$ cat src/rtl/peripheral_bus_timer.sv
// Down-counting bus timer with periodic/one-shot expiry, sticky flag and irq; PERIPHERAL_TIMER_PRESCALER_EN adds PRESCALE at 0x010.
// Latency: writes land in one cycle; reads take two (busy in the first, registered data in the second).
// Backpressure: busy is the only wait request and is raised solely for the first cycle of a read.
module peripheral_bus_timer #(
    parameter logic [11:0] DEVICE_ADDRESS = 12'h000
) (
    input  logic        wb_clk_i,
    input  logic        wb_rst_n,
    input  logic        peripheralBus_we,
    input  logic        peripheralBus_oe,
    input  logic [23:0] peripheralBus_address,
    input  logic [3:0]  peripheralBus_byteSelect,
    input  logic [31:0] peripheralBus_dataWrite,
    output logic        peripheralBus_busy,
    output logic [31:0] peripheralBus_dataRead,
    output logic        timer_irq
);

    localparam logic [9:0] OFF_CONFIG   = 10'h000;
    localparam logic [9:0] OFF_RELOAD   = 10'h001;
    localparam logic [9:0] OFF_VALUE    = 10'h002;
    localparam logic [9:0] OFF_STATUS   = 10'h003;
    localparam logic [9:0] OFF_PRESCALE = 10'h004;

    logic        selected;
    logic [9:0]  reg_idx;
    logic        wr_en;
    logic        wr_config;
    logic        wr_reload;
    logic        wr_value;
    logic        wr_status;
    logic        wr_prescale;
    logic        rd_start;
    logic        tick;
    logic        expire;
    logic        unused_addr_bits;

    logic        cfg_enable;
    logic        cfg_one_shot;
    logic        cfg_irq_en;
    logic [31:0] reload_q;
    logic [31:0] value_q;
    logic        flag_q;
    logic        read_ready;
    logic [31:0] read_data;
    logic [31:0] rd_mux;
    logic [31:0] prescale_rd;

    function automatic logic [31:0] merge_bytes(input logic [31:0] old_val,
                                                input logic [31:0] new_val,
                                                input logic [3:0]  lanes);
        logic [31:0] res;
        res = old_val;
        for (int i = 0; i < 4; i++) begin
            if (lanes[i]) res[8*i +: 8] = new_val[8*i +: 8];
        end
        return res;
    endfunction

    assign selected         = (peripheralBus_address[23:12] == DEVICE_ADDRESS);
    assign reg_idx          = peripheralBus_address[11:2];
    assign unused_addr_bits = ^peripheralBus_address[1:0];

    assign wr_en       = selected && peripheralBus_we;
    assign wr_config   = wr_en && (reg_idx == OFF_CONFIG);
    assign wr_reload   = wr_en && (reg_idx == OFF_RELOAD);
    assign wr_value    = wr_en && (reg_idx == OFF_VALUE);
    assign wr_status   = wr_en && (reg_idx == OFF_STATUS);
    assign wr_prescale = wr_en && (reg_idx == OFF_PRESCALE);

    // A read is "started" only while no registered result is pending.
    assign rd_start = selected && peripheralBus_oe && !read_ready;
    assign expire   = tick && (value_q == 32'd0);

`ifdef PERIPHERAL_TIMER_PRESCALER_EN
    logic [15:0] prescale_q;
    logic [15:0] pre_cnt_q;

    assign tick        = cfg_enable && (pre_cnt_q == prescale_q);
    assign prescale_rd = {16'h0000, prescale_q};

    always_ff @(posedge wb_clk_i or negedge wb_rst_n) begin
        if (!wb_rst_n) begin
            prescale_q <= 16'h0000;
            pre_cnt_q  <= 16'h0000;
        end else begin
            if (wr_prescale && peripheralBus_byteSelect[0]) prescale_q[7:0]  <= peripheralBus_dataWrite[7:0];
            if (wr_prescale && peripheralBus_byteSelect[1]) prescale_q[15:8] <= peripheralBus_dataWrite[15:8];
            // Restart the divider whenever its period or the timer mode changes.
            if (wr_prescale || wr_config) begin
                pre_cnt_q <= 16'h0000;
            end else if (cfg_enable) begin
                pre_cnt_q <= tick ? 16'h0000 : pre_cnt_q + 16'd1;
            end
        end
    end
`else
    logic unused_prescale;

    assign tick            = cfg_enable;
    assign prescale_rd     = 32'h0000_0000;
    assign unused_prescale = wr_prescale;
`endif

    always_ff @(posedge wb_clk_i or negedge wb_rst_n) begin
        if (!wb_rst_n) begin
            cfg_enable   <= 1'b0;
            cfg_one_shot <= 1'b0;
            cfg_irq_en   <= 1'b0;
            reload_q     <= 32'h0000_0000;
            value_q      <= 32'h0000_0000;
            flag_q       <= 1'b0;
        end else begin
            if (tick) begin
                if (value_q == 32'd0) begin
                    if (cfg_one_shot) cfg_enable <= 1'b0;
                    else              value_q    <= reload_q;
                end else begin
                    value_q <= value_q - 32'd1;
                end
            end
            // Bus writes come last so they override the counter's update.
            if (wr_value) value_q <= merge_bytes(value_q, peripheralBus_dataWrite, peripheralBus_byteSelect);
            if (wr_reload) reload_q <= merge_bytes(reload_q, peripheralBus_dataWrite, peripheralBus_byteSelect);
            if (wr_config && peripheralBus_byteSelect[0]) begin
                cfg_enable   <= peripheralBus_dataWrite[0];
                cfg_one_shot <= peripheralBus_dataWrite[1];
                cfg_irq_en   <= peripheralBus_dataWrite[2];
            end
            if (expire) begin
                flag_q <= 1'b1;
            end else if (wr_status && peripheralBus_byteSelect[0] && peripheralBus_dataWrite[0]) begin
                flag_q <= 1'b0;
            end
        end
    end

    always_comb begin
        rd_mux = 32'h0000_0000;
        case (reg_idx)
            OFF_CONFIG:   rd_mux = {29'd0, cfg_irq_en, cfg_one_shot, cfg_enable};
            OFF_RELOAD:   rd_mux = reload_q;
            OFF_VALUE:    rd_mux = value_q;
            OFF_STATUS:   rd_mux = {31'd0, flag_q};
            OFF_PRESCALE: rd_mux = prescale_rd;
            default:      rd_mux = 32'h0000_0000;
        endcase
    end

    always_ff @(posedge wb_clk_i or negedge wb_rst_n) begin
        if (!wb_rst_n) begin
            read_ready <= 1'b0;
            read_data  <= 32'h0000_0000;
        end else begin
            read_ready <= rd_start;
            if (rd_start) read_data <= rd_mux;
        end
    end

    assign peripheralBus_busy     = wb_rst_n && rd_start;
    assign peripheralBus_dataRead = (wb_rst_n && read_ready && selected) ? read_data : 32'h0000_0000;
    assign timer_irq              = flag_q && cfg_irq_en;

endmodule

$ cat config.mk
export PLATFORM = asap7
export DESIGN_NAME = peripheral_bus_timer
export DESIGN_NICKNAME = d
export VERILOG_FILES = /design/src/rtl/peripheral_bus_timer.sv
export SDC_FILE = /design/constraint.sdc
export NUM_CORES = 1
export LEC_CHECK = 0
export BUFFER_PORTS_ARGS = -buffer_cell BUFx2_ASAP7_75t_R
export CORE_MARGIN = 1
export CORE_UTILIZATION = 59
export CORNER = WC
export CTS_CLUSTER_SIZE = 12
export DETAILED_ROUTE_END_ITERATION = 16
export PLACE_DENSITY = 0.84
export RECOVER_POWER = 25
export SETUP_SLACK_MARGIN = 15.0
export SKIP_CTS_REPAIR_TIMING = 1
export SLEW_MARGIN = 10
export SYNTH_ARGS = -nofsm -noshare
export SYNTH_HDL_FRONTEND = slang
export SYNTH_SLANG_ARGS = --single-unit
$ cat constraint.sdc
# times in ps, capacitances in fF
create_clock -name wb_clk_i -period 586 [get_ports wb_clk_i]
set_input_delay 29.3 -clock wb_clk_i [delete_from_list [all_inputs] [get_ports wb_clk_i]]
set_output_delay 29.3 -clock wb_clk_i [all_outputs]
set_load 2 [all_outputs]
==> results of run 1 <==
final cells by class:
class / instances / area share, %
clock buffer: 14 / 1.53
timing repair buffer: 211 / 13.6
tie: 101 / 3.86
inverter: 40 / 1.53
sequential: 101 / 33.4
tap: 92 / 2.34
multi-input combinational: 474 / 43.6
clock inverter: 2 / 0.127
cells in the mapped netlist, types with 8 or more instances:
| master | instances |
|---|---|
| AND2x2 | 16 |
| AND3x1 | 30 |
| AND4x1 | 24 |
| AO21x1 | 27 |
| AO32x1 | 8 |
| AOI21x1 | 44 |
| AOI22x1 | 8 |
| BUFx2 | 33 |
| BUFx3 | 14 |
| DFFASRHQNx1 | 101 |
| INVx1 | 40 |
| NAND2x1 | 50 |
| NOR2x1 | 42 |
| OA211x2 | 33 |
| OA21x2 | 45 |
| OAI21x1 | 13 |
| OR2x2 | 16 |
| OR3x1 | 48 |
| OR4x1 | 11 |
| XNOR2x2 | 11 |
critical path, cell delays in order (launching register included):
cell,delay (ps)
DFFASRHQNx1,116
AND3x1,90
AND5x2,77
AO31x2,63
NOR2x2,69
OA211x2,82
AO221x1,47
stage by stage:
stage                     utilization (%)  total power, mW  hold WS, ps
after detailed placement             68.4            0.152         66.1
after global routing                 73.0            0.256         1.75
after floorplan                         -            0.141         1.05
final                                73.0            0.250         5.75
after global placement               68.4            0.151         66.0
after CTS                            69.6            0.242        -48.0
report_power, final:
group          total [mW]  internal (mW)  switching (mW)  leakage (nW)
Sequential          0.130          0.129        0.000381           292
Combinational      0.0247         0.0101          0.0134          1140
Clock              0.0955         0.0442          0.0513          33.0
Total               0.250          0.183          0.0651          1460
cell usage in the layout, fill, tap and decap left out, types with 13 or more instances in the layout:
cell and count:
NOR2x1 42, OAI21x1 13, NAND2x1 50, TIEHIx1 101, OR3x1 48, AOI21x1 44
AND4x1 24, INVx1 40, DFFASRHQNx1 101, OA211x2 33, AND3x1 30, OA21x2 45
AO21x1 27, OR2x2 16, AND2x2 16, BUFx2 207
kinds of logic after synthesis:
family,synth area share [%]
and+or+nand+nor,25.6
AOI/OAI and AO/OA,24.1
DFF,40.4
buffers and inverters,6.82
xor gates and xnor gates,3.05
other,0.0462
per-layer routing:
| metal | part of all wire, % | up-vias | global-route usage (%) |
|---|---|---|---|
| M5 | 4.2 | 0 | 4.00 |
| M2 | 31 | 4156 | 27.6 |
| M3 | 50 | 702 | 25.4 |
| M6 | 0 | 0 | 0 |
| M1 | - | 2828 | - |
| M4 | 14 | 101 | 3.11 |
| M7 | 0 | - | 0 |
registers in the layout (all words and copies together), names as in the netlist:
name / count
flag_q: 1
read_ready: 1
cfg_one_shot: 1
cfg_enable: 1
reload_q: 32
read_data: 32
value_q: 32
cfg_irq_en: 1
worst min-delay path by stage:
stage	from	to	slack, ps	cells past startpoint
floorplan	wb_rst_n	cfg_enable$_DFF_PN0_	1	0
global placement	wb_rst_n	read_data[16]$_DFFE_PN0P_	66	1
detailed placement	wb_rst_n	read_data[17]$_DFFE_PN0P_	66	1
CTS	wb_rst_n	read_data[16]$_DFFE_PN0P_	-48	1
global route	peripheralBus_dataWrite[25]	value_q[25]$_DFFE_PN0P_	2	3
finish	peripheralBus_dataWrite[25]	value_q[25]$_DFFE_PN0P_	6	3
==> key figures, run 1 <==
Run status
  – Status: complete, no violations

Clocking
  – Clk sinks: 101
  – CTS Buffer Depth: 2
  – Worst-path clk slew: 45 ps
  – CTS root buf: BUFx4
  – Worst-Skew Late Latency: 99 ps
  – CTS buffer count: 9
  – H-tree Lvls: 3
  – CTS tree: built

Route
  – Post-DRT Antenna Nets: 0
  – Vias/cell: 7.52
  – M3 wire len: 1120 um
  – DR pass1 iterations: 4
  – Detailed-route DRC error count: 0
  – Drt wl/cell: 2.15 um
  – Wire length on M4: 319 um
  – Detailed-route via count: 7787
  – Post-Route WL: 2220 um
  – Iteration-0 DRC Markers: 236
  – Routed length on M2: 686 um

STA
  – Max-slew headroom: 27.6%
  – FMAX: 1800 MHz
  – Pins over their slew limit: 0
  – Min Tclk post-route: 555 ps
  – Setup violators final: 0
  – Final setup TNS: 0 ps
  – Worst Skew: 8.09 ps
  – Period utilization: 94.6%
  – Slew at the pin closest to its max-slew limit: 232 ps
  – RSZ-0062 raised after global routing: no
  – Final hold violations: 0
  – Setup slack after layout: 31.4 ps

Worst setup path
  – Critical Path RT: 678 ps
  – R2r setup slk: 31 ps
  – Worst r2r src: value_q[5]$_DFFE_PN0P_
  – Worst Setup SP: value_q[5]$_DFFE_PN0P_
  – Startpoint Class: flop
  – Largest fanout on the critical path: 16
  – WP data arrival: 647 ps
  – CP endpoint: value_q[18]$_DFFE_PN0P_
  – Critical path type: reg -> reg
  – Worst reg2reg endpoint: value_q[18]$_DFFE_PN0P_
  – Worst setup EP type: flop
  – R2R cell count: 6

Layout
  – Ant. Diodes: 0
  – Multi-input logic area: 50.0 sq um
  – Fill cell count: 782
  – Final cell area excluding filler cells: 115 sq um
  – Area Overhead vs Synth: 20.9%
  – Layout cell share with drive strength beyond 1: 38.9%
  – Seq. cell area: 38.3 sq um
  – Post-layout nets: 1002
  – Non-Filler Instances: 1035

Die
  – Core outline area: 157 sq um
  – Initial Util: 60.4%
  – Ports: 98
  – Die Wd: 14.7 um
  – Row cnt: 46
  – Die area: 215 sq um
  – Die height: 14.7 um

Placed design
  – Count of buffers from port buffering: 95
  – HPWL after DPL: 1630 um
  – Dpl cell area: 107 sq um
  – GPL Wtd Cong: 0.630
  – Placed insts: 945
  – DP Worst Slack: 51.7 ps

Logic synthesis
  – Post-synth ARST share: 100%
  – Main synth FF type: DFFASRHQNx1
  – Synth cell types: 40
  – Ys Warns: 1
  – Synth area leader: DFFASRHQNx1
  – Syn Area/Cell: 0.142 sq um
  – Seq cells post-synth: 101
  – Yosys top cell area share: 40.4%
  – Post-synthesis sequential area ratio: 40.4%
  – Synth Instances: 669
  – Synth top area cells: DFFASRHQNx1 40%, AOI21x1 5.4%, OA21x2 4.8%, NAND2x1 4.6%, OR3x1 4.4%
  – Mapped Area: 94.8 sq um

GRT
  – GRT Util Overall: 12.3%
  – First-pass GRT wire length: 3370 um
  – Largest net degree at the start of global routing: 41
  – Vias in the first global route: 6823
  – Global route overflow: 0

Job
  – # Max-Cap Violations: 0

Power and ir drop
  – Leak: 1460 nW
  – Cell Pwr Density: 2180 mW/mm^2
  – Maximum VDD drop: 0.000965 V

Hold path
  – HP Class: in -> reg
(Power assumes the default switching activity.)
==> inputs of run 2 (changes only) <==
Settings changed: BUFFER_PORTS_ARGS -buffer_cell BUFx2_ASAP7_75t_R to -buffer_cell BUFx4_ASAP7_75t_R, CTS_CLUSTER_SIZE 12 to unset, SLEW_MARGIN 10 to unset.
==> run 2 against run 1 <==
  * Non-clock buffer count grew 1
  * Highest routed layer unchanged
  * Register-to-register slack better by 5 ps
  * Critical endpoint is now value_q[29]$_DFFE_PN0P_
  * Hold slack better by 0.21 ps
==> key figures, run 2 (same netlist as run 1, synthesis figures left out) <==
GRT
  – Global route overflow: 0
  – First-pass GRT wire length: 3390 um
  – Vias in the first global route: 6849
  – GRT Util Overall: 12.5%
  – Largest net degree at the start of global routing: 48

Route
  – DR pass1 iterations: 4
  – Detailed-route via count: 7791
  – Drt wl/cell: 2.17 um
  – Iteration-0 DRC Markers: 198
  – Detailed-route DRC error count: 0
  – Post-DRT Antenna Nets: 0
  – Post-Route WL: 2250 um
  – Vias/cell: 7.53

Worst setup path
  – Startpoint Class: flop
  – Critical path type: reg -> reg
  – Worst Setup SP: value_q[5]$_DFFE_PN0P_
  – Worst r2r src: value_q[5]$_DFFE_PN0P_
  – Largest fanout on the critical path: 16
  – Worst setup EP type: flop
  – WP data arrival: 642 ps
  – Critical Path RT: 678 ps

Placed design
  – Count of buffers from port buffering: 95
  – Placed insts: 947
  – GPL Wtd Cong: 0.639
  – Dpl cell area: 110 sq um
  – HPWL after DPL: 1670 um

Job
  – # Max-Cap Violations: 0

Die
  – Die Wd: 14.7 um
  – Die height: 14.7 um
  – Ports: 98
  – Initial Util: 60.4%
  – Row cnt: 46
  – Die area: 215 sq um
  – Core outline area: 157 sq um

STA
  – Setup violators final: 0
  – Final hold violations: 0
  – Period utilization: 93.8%
  – Max-slew headroom: 5.43%
  – Worst Skew: 6.99 ps
  – Final hold slack: 5.96 ps
  – FMAX: 1820 MHz
  – Pins over their slew limit: 0
  – RSZ-0062 raised after global routing: no
  – Final setup TNS: 0 ps
  – Min Tclk post-route: 550 ps
  – Slew at the pin closest to its max-slew limit: 303 ps

Layout
  – Ant. Diodes: 0
  – Multi-input logic area: 50.0 sq um
  – Most common cell after layout, fill and taps aside: BUFx2
  – Post-layout nets: 1003
  – Biggest registers after layout: read_data x32, reload_q x32, value_q x32
  – Fill cell count: 827
  – Seq. cell area: 38.3 sq um
  – Non-Filler Instances: 1035
  – Commonest non-fill, non-tap cells in the layout: 116 x BUFx2, 104 x BUFx4, 101 x DFFASRHQNx1, 101 x TIEHIx1, 50 x NAND2x1
  – Layout cell share with drive strength beyond 1: 38.9%
  – Area Overhead vs Synth: 23.4%
  – Final cell area excluding filler cells: 117 sq um

Clocking
  – Worst-Skew Late Latency: 98 ps
  – CTS Buffer Depth: 2
  – CTS buffer count: 9
  – CTS tree: built
  – H-tree Lvls: 3
  – Worst-path clk slew: 43 ps
  – Clk sinks: 101
  – CTS root buf: BUFx4

Run status
  – Status: complete, no violations

Hold path
  – Hold Startpoint: peripheralBus_dataWrite[22]
  – HP Class: in -> reg

Power and ir drop
  – Leak: 1560 nW
  – Cell Pwr Density: 2060 mW/mm^2
  – Maximum VDD drop: 0.000895 V
[run 2: metal layers]
layer	global-route usage, %	vias to the layer above	routed length, um
M4	3.03	94	326
M7	0	-	0
M2	28.2	4130	691
M3	25.4	738	1130
M6	0	0	0
M5	4.33	0	104
M1	-	2829	-
[run 2: worst max-delay path: stages (launching register included)]
cell,delay [ps]
DFFASRHQNx1,116
AND3x1,91
AND5x2,77
AO31x2,62
NOR2x2,68
OA211x2,78
AO221x1,47
[run 2: stage by stage]
stage	power (mW)	utilization, %	worst slack, ps
floorplan	0.141	-	62.9
global placement	0.155	70.2	61.6
detailed placement	0.155	70.2	52.3
CTS	0.233	71.1	44.1
global route	0.247	74.5	25.2
finish	0.241	74.5	36.1
[run 2: final cells by class]
type	instances	area share, %
multi-input combinational	474	42.7
inverter	40	1.50
sequential	101	32.7
clock buffer	12	1.08
clock inverter	3	0.212
tap	92	2.29
tie	101	3.78
timing repair buffer	212	15.7
[run 2: worst paths after layout]
kind,end,cells after the start,slack [ps]
max in group asynchronous,read_data[20]$_DFFE_PN0P_,3,458
max,value_q[29]$_DFFE_PN0P_,6,36
min in group asynchronous,read_data[16]$_DFFE_PN0P_,3,17
max reg2reg,value_q[29]$_DFFE_PN0P_,6,36
min,value_q[22]$_DFFE_PN0P_,3,6
min reg2reg,read_data[15]$_DFFE_PN0P_,1,87
[run 2: power by group]
| part | total (mW) | internal (mW) | switching, mW | leakage [nW] |
|---|---|---|---|---|
| combinational | 0.0277 | 0.0131 | 0.0133 | 1250 |
| clock | 0.0833 | 0.0318 | 0.0514 | 24.9 |
| sequential | 0.130 | 0.129 | 0.000384 | 292 |
| total | 0.241 | 0.174 | 0.0652 | 1560 |
==> inputs of run 3 (changes only) <==
Settings changed: ABC_AREA set to 1, CORE_UTILIZATION 59 to 60.
==> run 3 against run 2 <==
  * The run now ends with max-slew violations unresolved
  * Setup slack got worse by 5.3 ps
  * Power fell by 1.5%
  * Non-clock buffer count fell by 20
  * First-iteration DRC count fell by 51%
  * Sequential share of layout area fell by 3.9 points
  * Clock skew rose by 1.3 ps
  * Via count rose by 6.9%
  * Register-to-register slack got worse by 5 ps
  * Largest cell class unchanged
  * Largest power group unchanged
  * Highest routed layer unchanged
==> key figures, run 3 <==
Run status
  – Status: finished, violations left
  – Failing checks: max-slew violations

GRT
  – GRT Util Overall: 11.9%
  – Global route overflow: 0
  – First-pass GRT wire length: 3690 um
  – Vias in the first global route: 7257
  – Largest net degree at the start of global routing: 73

Layout
  – Area Overhead vs Synth: 20.9%
  – Commonest non-fill, non-tap cells in the layout: 147 x NOR2x1, 145 x NAND2x1, 113 x INVx1, 104 x OAI21x1, 104 x BUFx4
  – Post-layout nets: 1193
  – Seq. cell area: 38.3 sq um
  – Most common cell after layout, fill and taps aside: NOR2x1
  – Ant. Diodes: 0
  – Layout cell share with drive strength beyond 1: 26.1%
  – Fill cell count: 986
  – Multi-input logic area: 63.1 sq um
  – Biggest registers after layout: read_data x32, reload_q x32, value_q x32

Worst setup path
  – Worst setup EP type: flop
  – Critical path's slowest cell: DFFASRHQNx1
  – Worst reg2reg endpoint: value_q[17]$_DFFE_PN0P_
  – Largest fanout on the critical path: 13
  – Startpoint Class: flop
  – R2R cell count: 10
  – CP endpoint: value_q[17]$_DFFE_PN0P_
  – R2r setup slk: 31 ps
  – Critical Path Max Stage Delay: 115 ps
  – WP data arrival: 626 ps
  – Critical Path RT: 657 ps
  – Critical path type: reg -> reg
  – Critical Path, Cell by Cell: NAND2x1 > NOR2x2 > NAND2x2 > NOR2x2 > NAND2x2 > OAI21x1 > OAI21x1 > BUFx5 > NOR2x1 > AOI21x1
  – Worst Setup SP: value_q[2]$_DFFE_PN0P_
  – Worst r2r src: value_q[2]$_DFFE_PN0P_

Route
  – DR pass1 iterations: 4
  – M3 wire len: 1160 um
  – Wire length on M4: 341 um
  – Vias/cell: 6.76
  – Routed length on M2: 854 um
  – Iteration-0 DRC Markers: 97
  – Post-Route WL: 2410 um
  – Detailed-route DRC error count: 0
  – Post-DRT Antenna Nets: 0
  – Drt wl/cell: 1.96 um
  – Detailed-route via count: 8331

Logic synthesis
  – Syn Area/Cell: 0.127 sq um
  – Post-synthesis sequential area ratio: 34.9%
  – Ys Warns: 1
  – Top-count cell post-synth: NOR2x1
  – Main synth FF type: DFFASRHQNx1
  – Mapped Area: 110 sq um
  – Synth cell types: 28
  – Post-synth top cells: 147 x NOR2x1, 145 x NAND2x1, 115 x INVx1, 104 x OAI21x1, 101 x DFFASRHQNx1
  – Synth top area cells: DFFASRHQNx1 35%, NOR2x1 12%, NAND2x1 12%, OAI21x1 11%, AOI21x1 5.3%
  – Synth Instances: 863
  – Seq cells post-synth: 101
  – Yosys top cell area share: 34.9%
  – Synth area leader: DFFASRHQNx1
  – Post-synth ARST share: 100%

Clocking
  – Worst-path clk slew: 46 ps
  – CTS Buffer Depth: 2
  – H-tree Lvls: 3
  – Clk sinks: 101
  – CTS root buf: BUFx4
  – Worst-Skew Late Latency: 99 ps
  – CTS buffer count: 9
  – CTS tree: built

Hold path
  – HP Class: in -> reg

Placed design
  – Count of buffers from port buffering: 95
  – GPL Wtd Cong: 0.601
  – HPWL after DPL: 1800 um

STA
  – Period utilization: 94.7%
  – Setup violators final: 0
  – Slew at the pin closest to its max-slew limit: 497 ps
  – Final setup TNS: 0 ps
  – Final hold violations: 0
  – Min Tclk post-route: 555 ps
  – FMAX: 1800 MHz
  – RSZ-0062 raised after global routing: no
  – Max-slew headroom: -55.3%
  – Worst Skew: 8.24 ps
  – Pins over their slew limit: 73

Die
  – Row cnt: 49
  – Die area: 241 sq um
  – Die Wd: 15.5 um
  – Initial Util: 61.5%
  – Die height: 15.5 um
  – Ports: 98
  – Core outline area: 179 sq um

Power and ir drop
  – Maximum VDD drop: 0.00121 V
  – Tot Pwr: 0.237 mW
  – Leak: 1660 nW
  – Cell Pwr Density: 1780 mW/mm^2

Job
  – # Max-Cap Violations: 0
run 3: worst min path at each step:
stage / cells past startpoint / slack (ps) / endpoint / startpoint
3_5_place_dp: 3 / 76 / reload_q[31]$_DFFE_PN0P_ / peripheralBus_dataWrite[31]
3_3_place_gp: 3 / 76 / reload_q[31]$_DFFE_PN0P_ / peripheralBus_dataWrite[31]
6_report: 5 / 6 / value_q[16]$_DFFE_PN0P_ / peripheralBus_byteSelect[2]
4_1_cts: 3 / -40 / reload_q[31]$_DFFE_PN0P_ / peripheralBus_dataWrite[31]
5_1_grt: 4 / 2 / cfg_irq_en$_DFFE_PN0P_ / peripheralBus_dataWrite[2]
2_1_floorplan: 0 / 1 / cfg_enable$_DFF_PN0_ / wb_rst_n
run 3: area by class of cell:
class / count / area share, %
multi-input cells: 607 / 47.5
flip-flops and latches: 101 / 28.8
repair buffers: 192 / 12.9
inverters: 117 / 3.94
tie cells: 101 / 3.33
well taps: 98 / 2.15
clock buffers: 12 / 1.05
clock inverters: 4 / 0.263
run 3: power breakdown:
| group | leakage [nW] | switching (mW) | internal [mW] |
|---|---|---|---|
| Sequential | 258 | 0.000401 | 0.116 |
| Combinational | 1370 | 0.0150 | 0.0125 |
| Clock | 29.9 | 0.0546 | 0.0371 |
run 3: metal layers:
layer,track usage [%],share of wire (%),up-vias
M1,-,-,3171
M2,29.8,35,4496
M3,23.2,48,611
M4,2.96,14,53
M5,2.25,2.2,0
M6,0,0,0
M7,0,0,-
run 3: cells by family (layout without fill, tap and decap cells):
logic type             after synthesis  after routing  synth area share (%)
AO/OA/AOI/OAI                      235            235                  24.6
AND/OR/NAND/NOR                    356            356                  30.6
flip-flops                         101            101                  34.9
other                                1            101                0.0398
buffers and inverters              154            325                  7.63
XOR/XNOR                            16             16                  2.34
run 3: critical path, delay by kind of cell (launching register included):
kind | cells | cell delay [ps]
and+or+nand+nor | 6 | 225
DFF | 1 | 115
AOI/OAI and AO/OA | 3 | 109
buffers and inverters | 1 | 69
run 3: stage by stage:
stage               utilization (%)  setup slack [ps]  std cells  instance area [sq um]  hold slack, ps
floorplan                         -              29.5        963                    114            1.05
global placement               71.0             -17.1       1158                    127            75.7
detailed placement             71.0             -34.9       1158                    127            76.4
CTS                            72.0             -41.4       1174                    129           -39.8
global route                   74.4              17.0       1232                    133            2.29
finish                         74.4              30.8       1232                    133            5.94
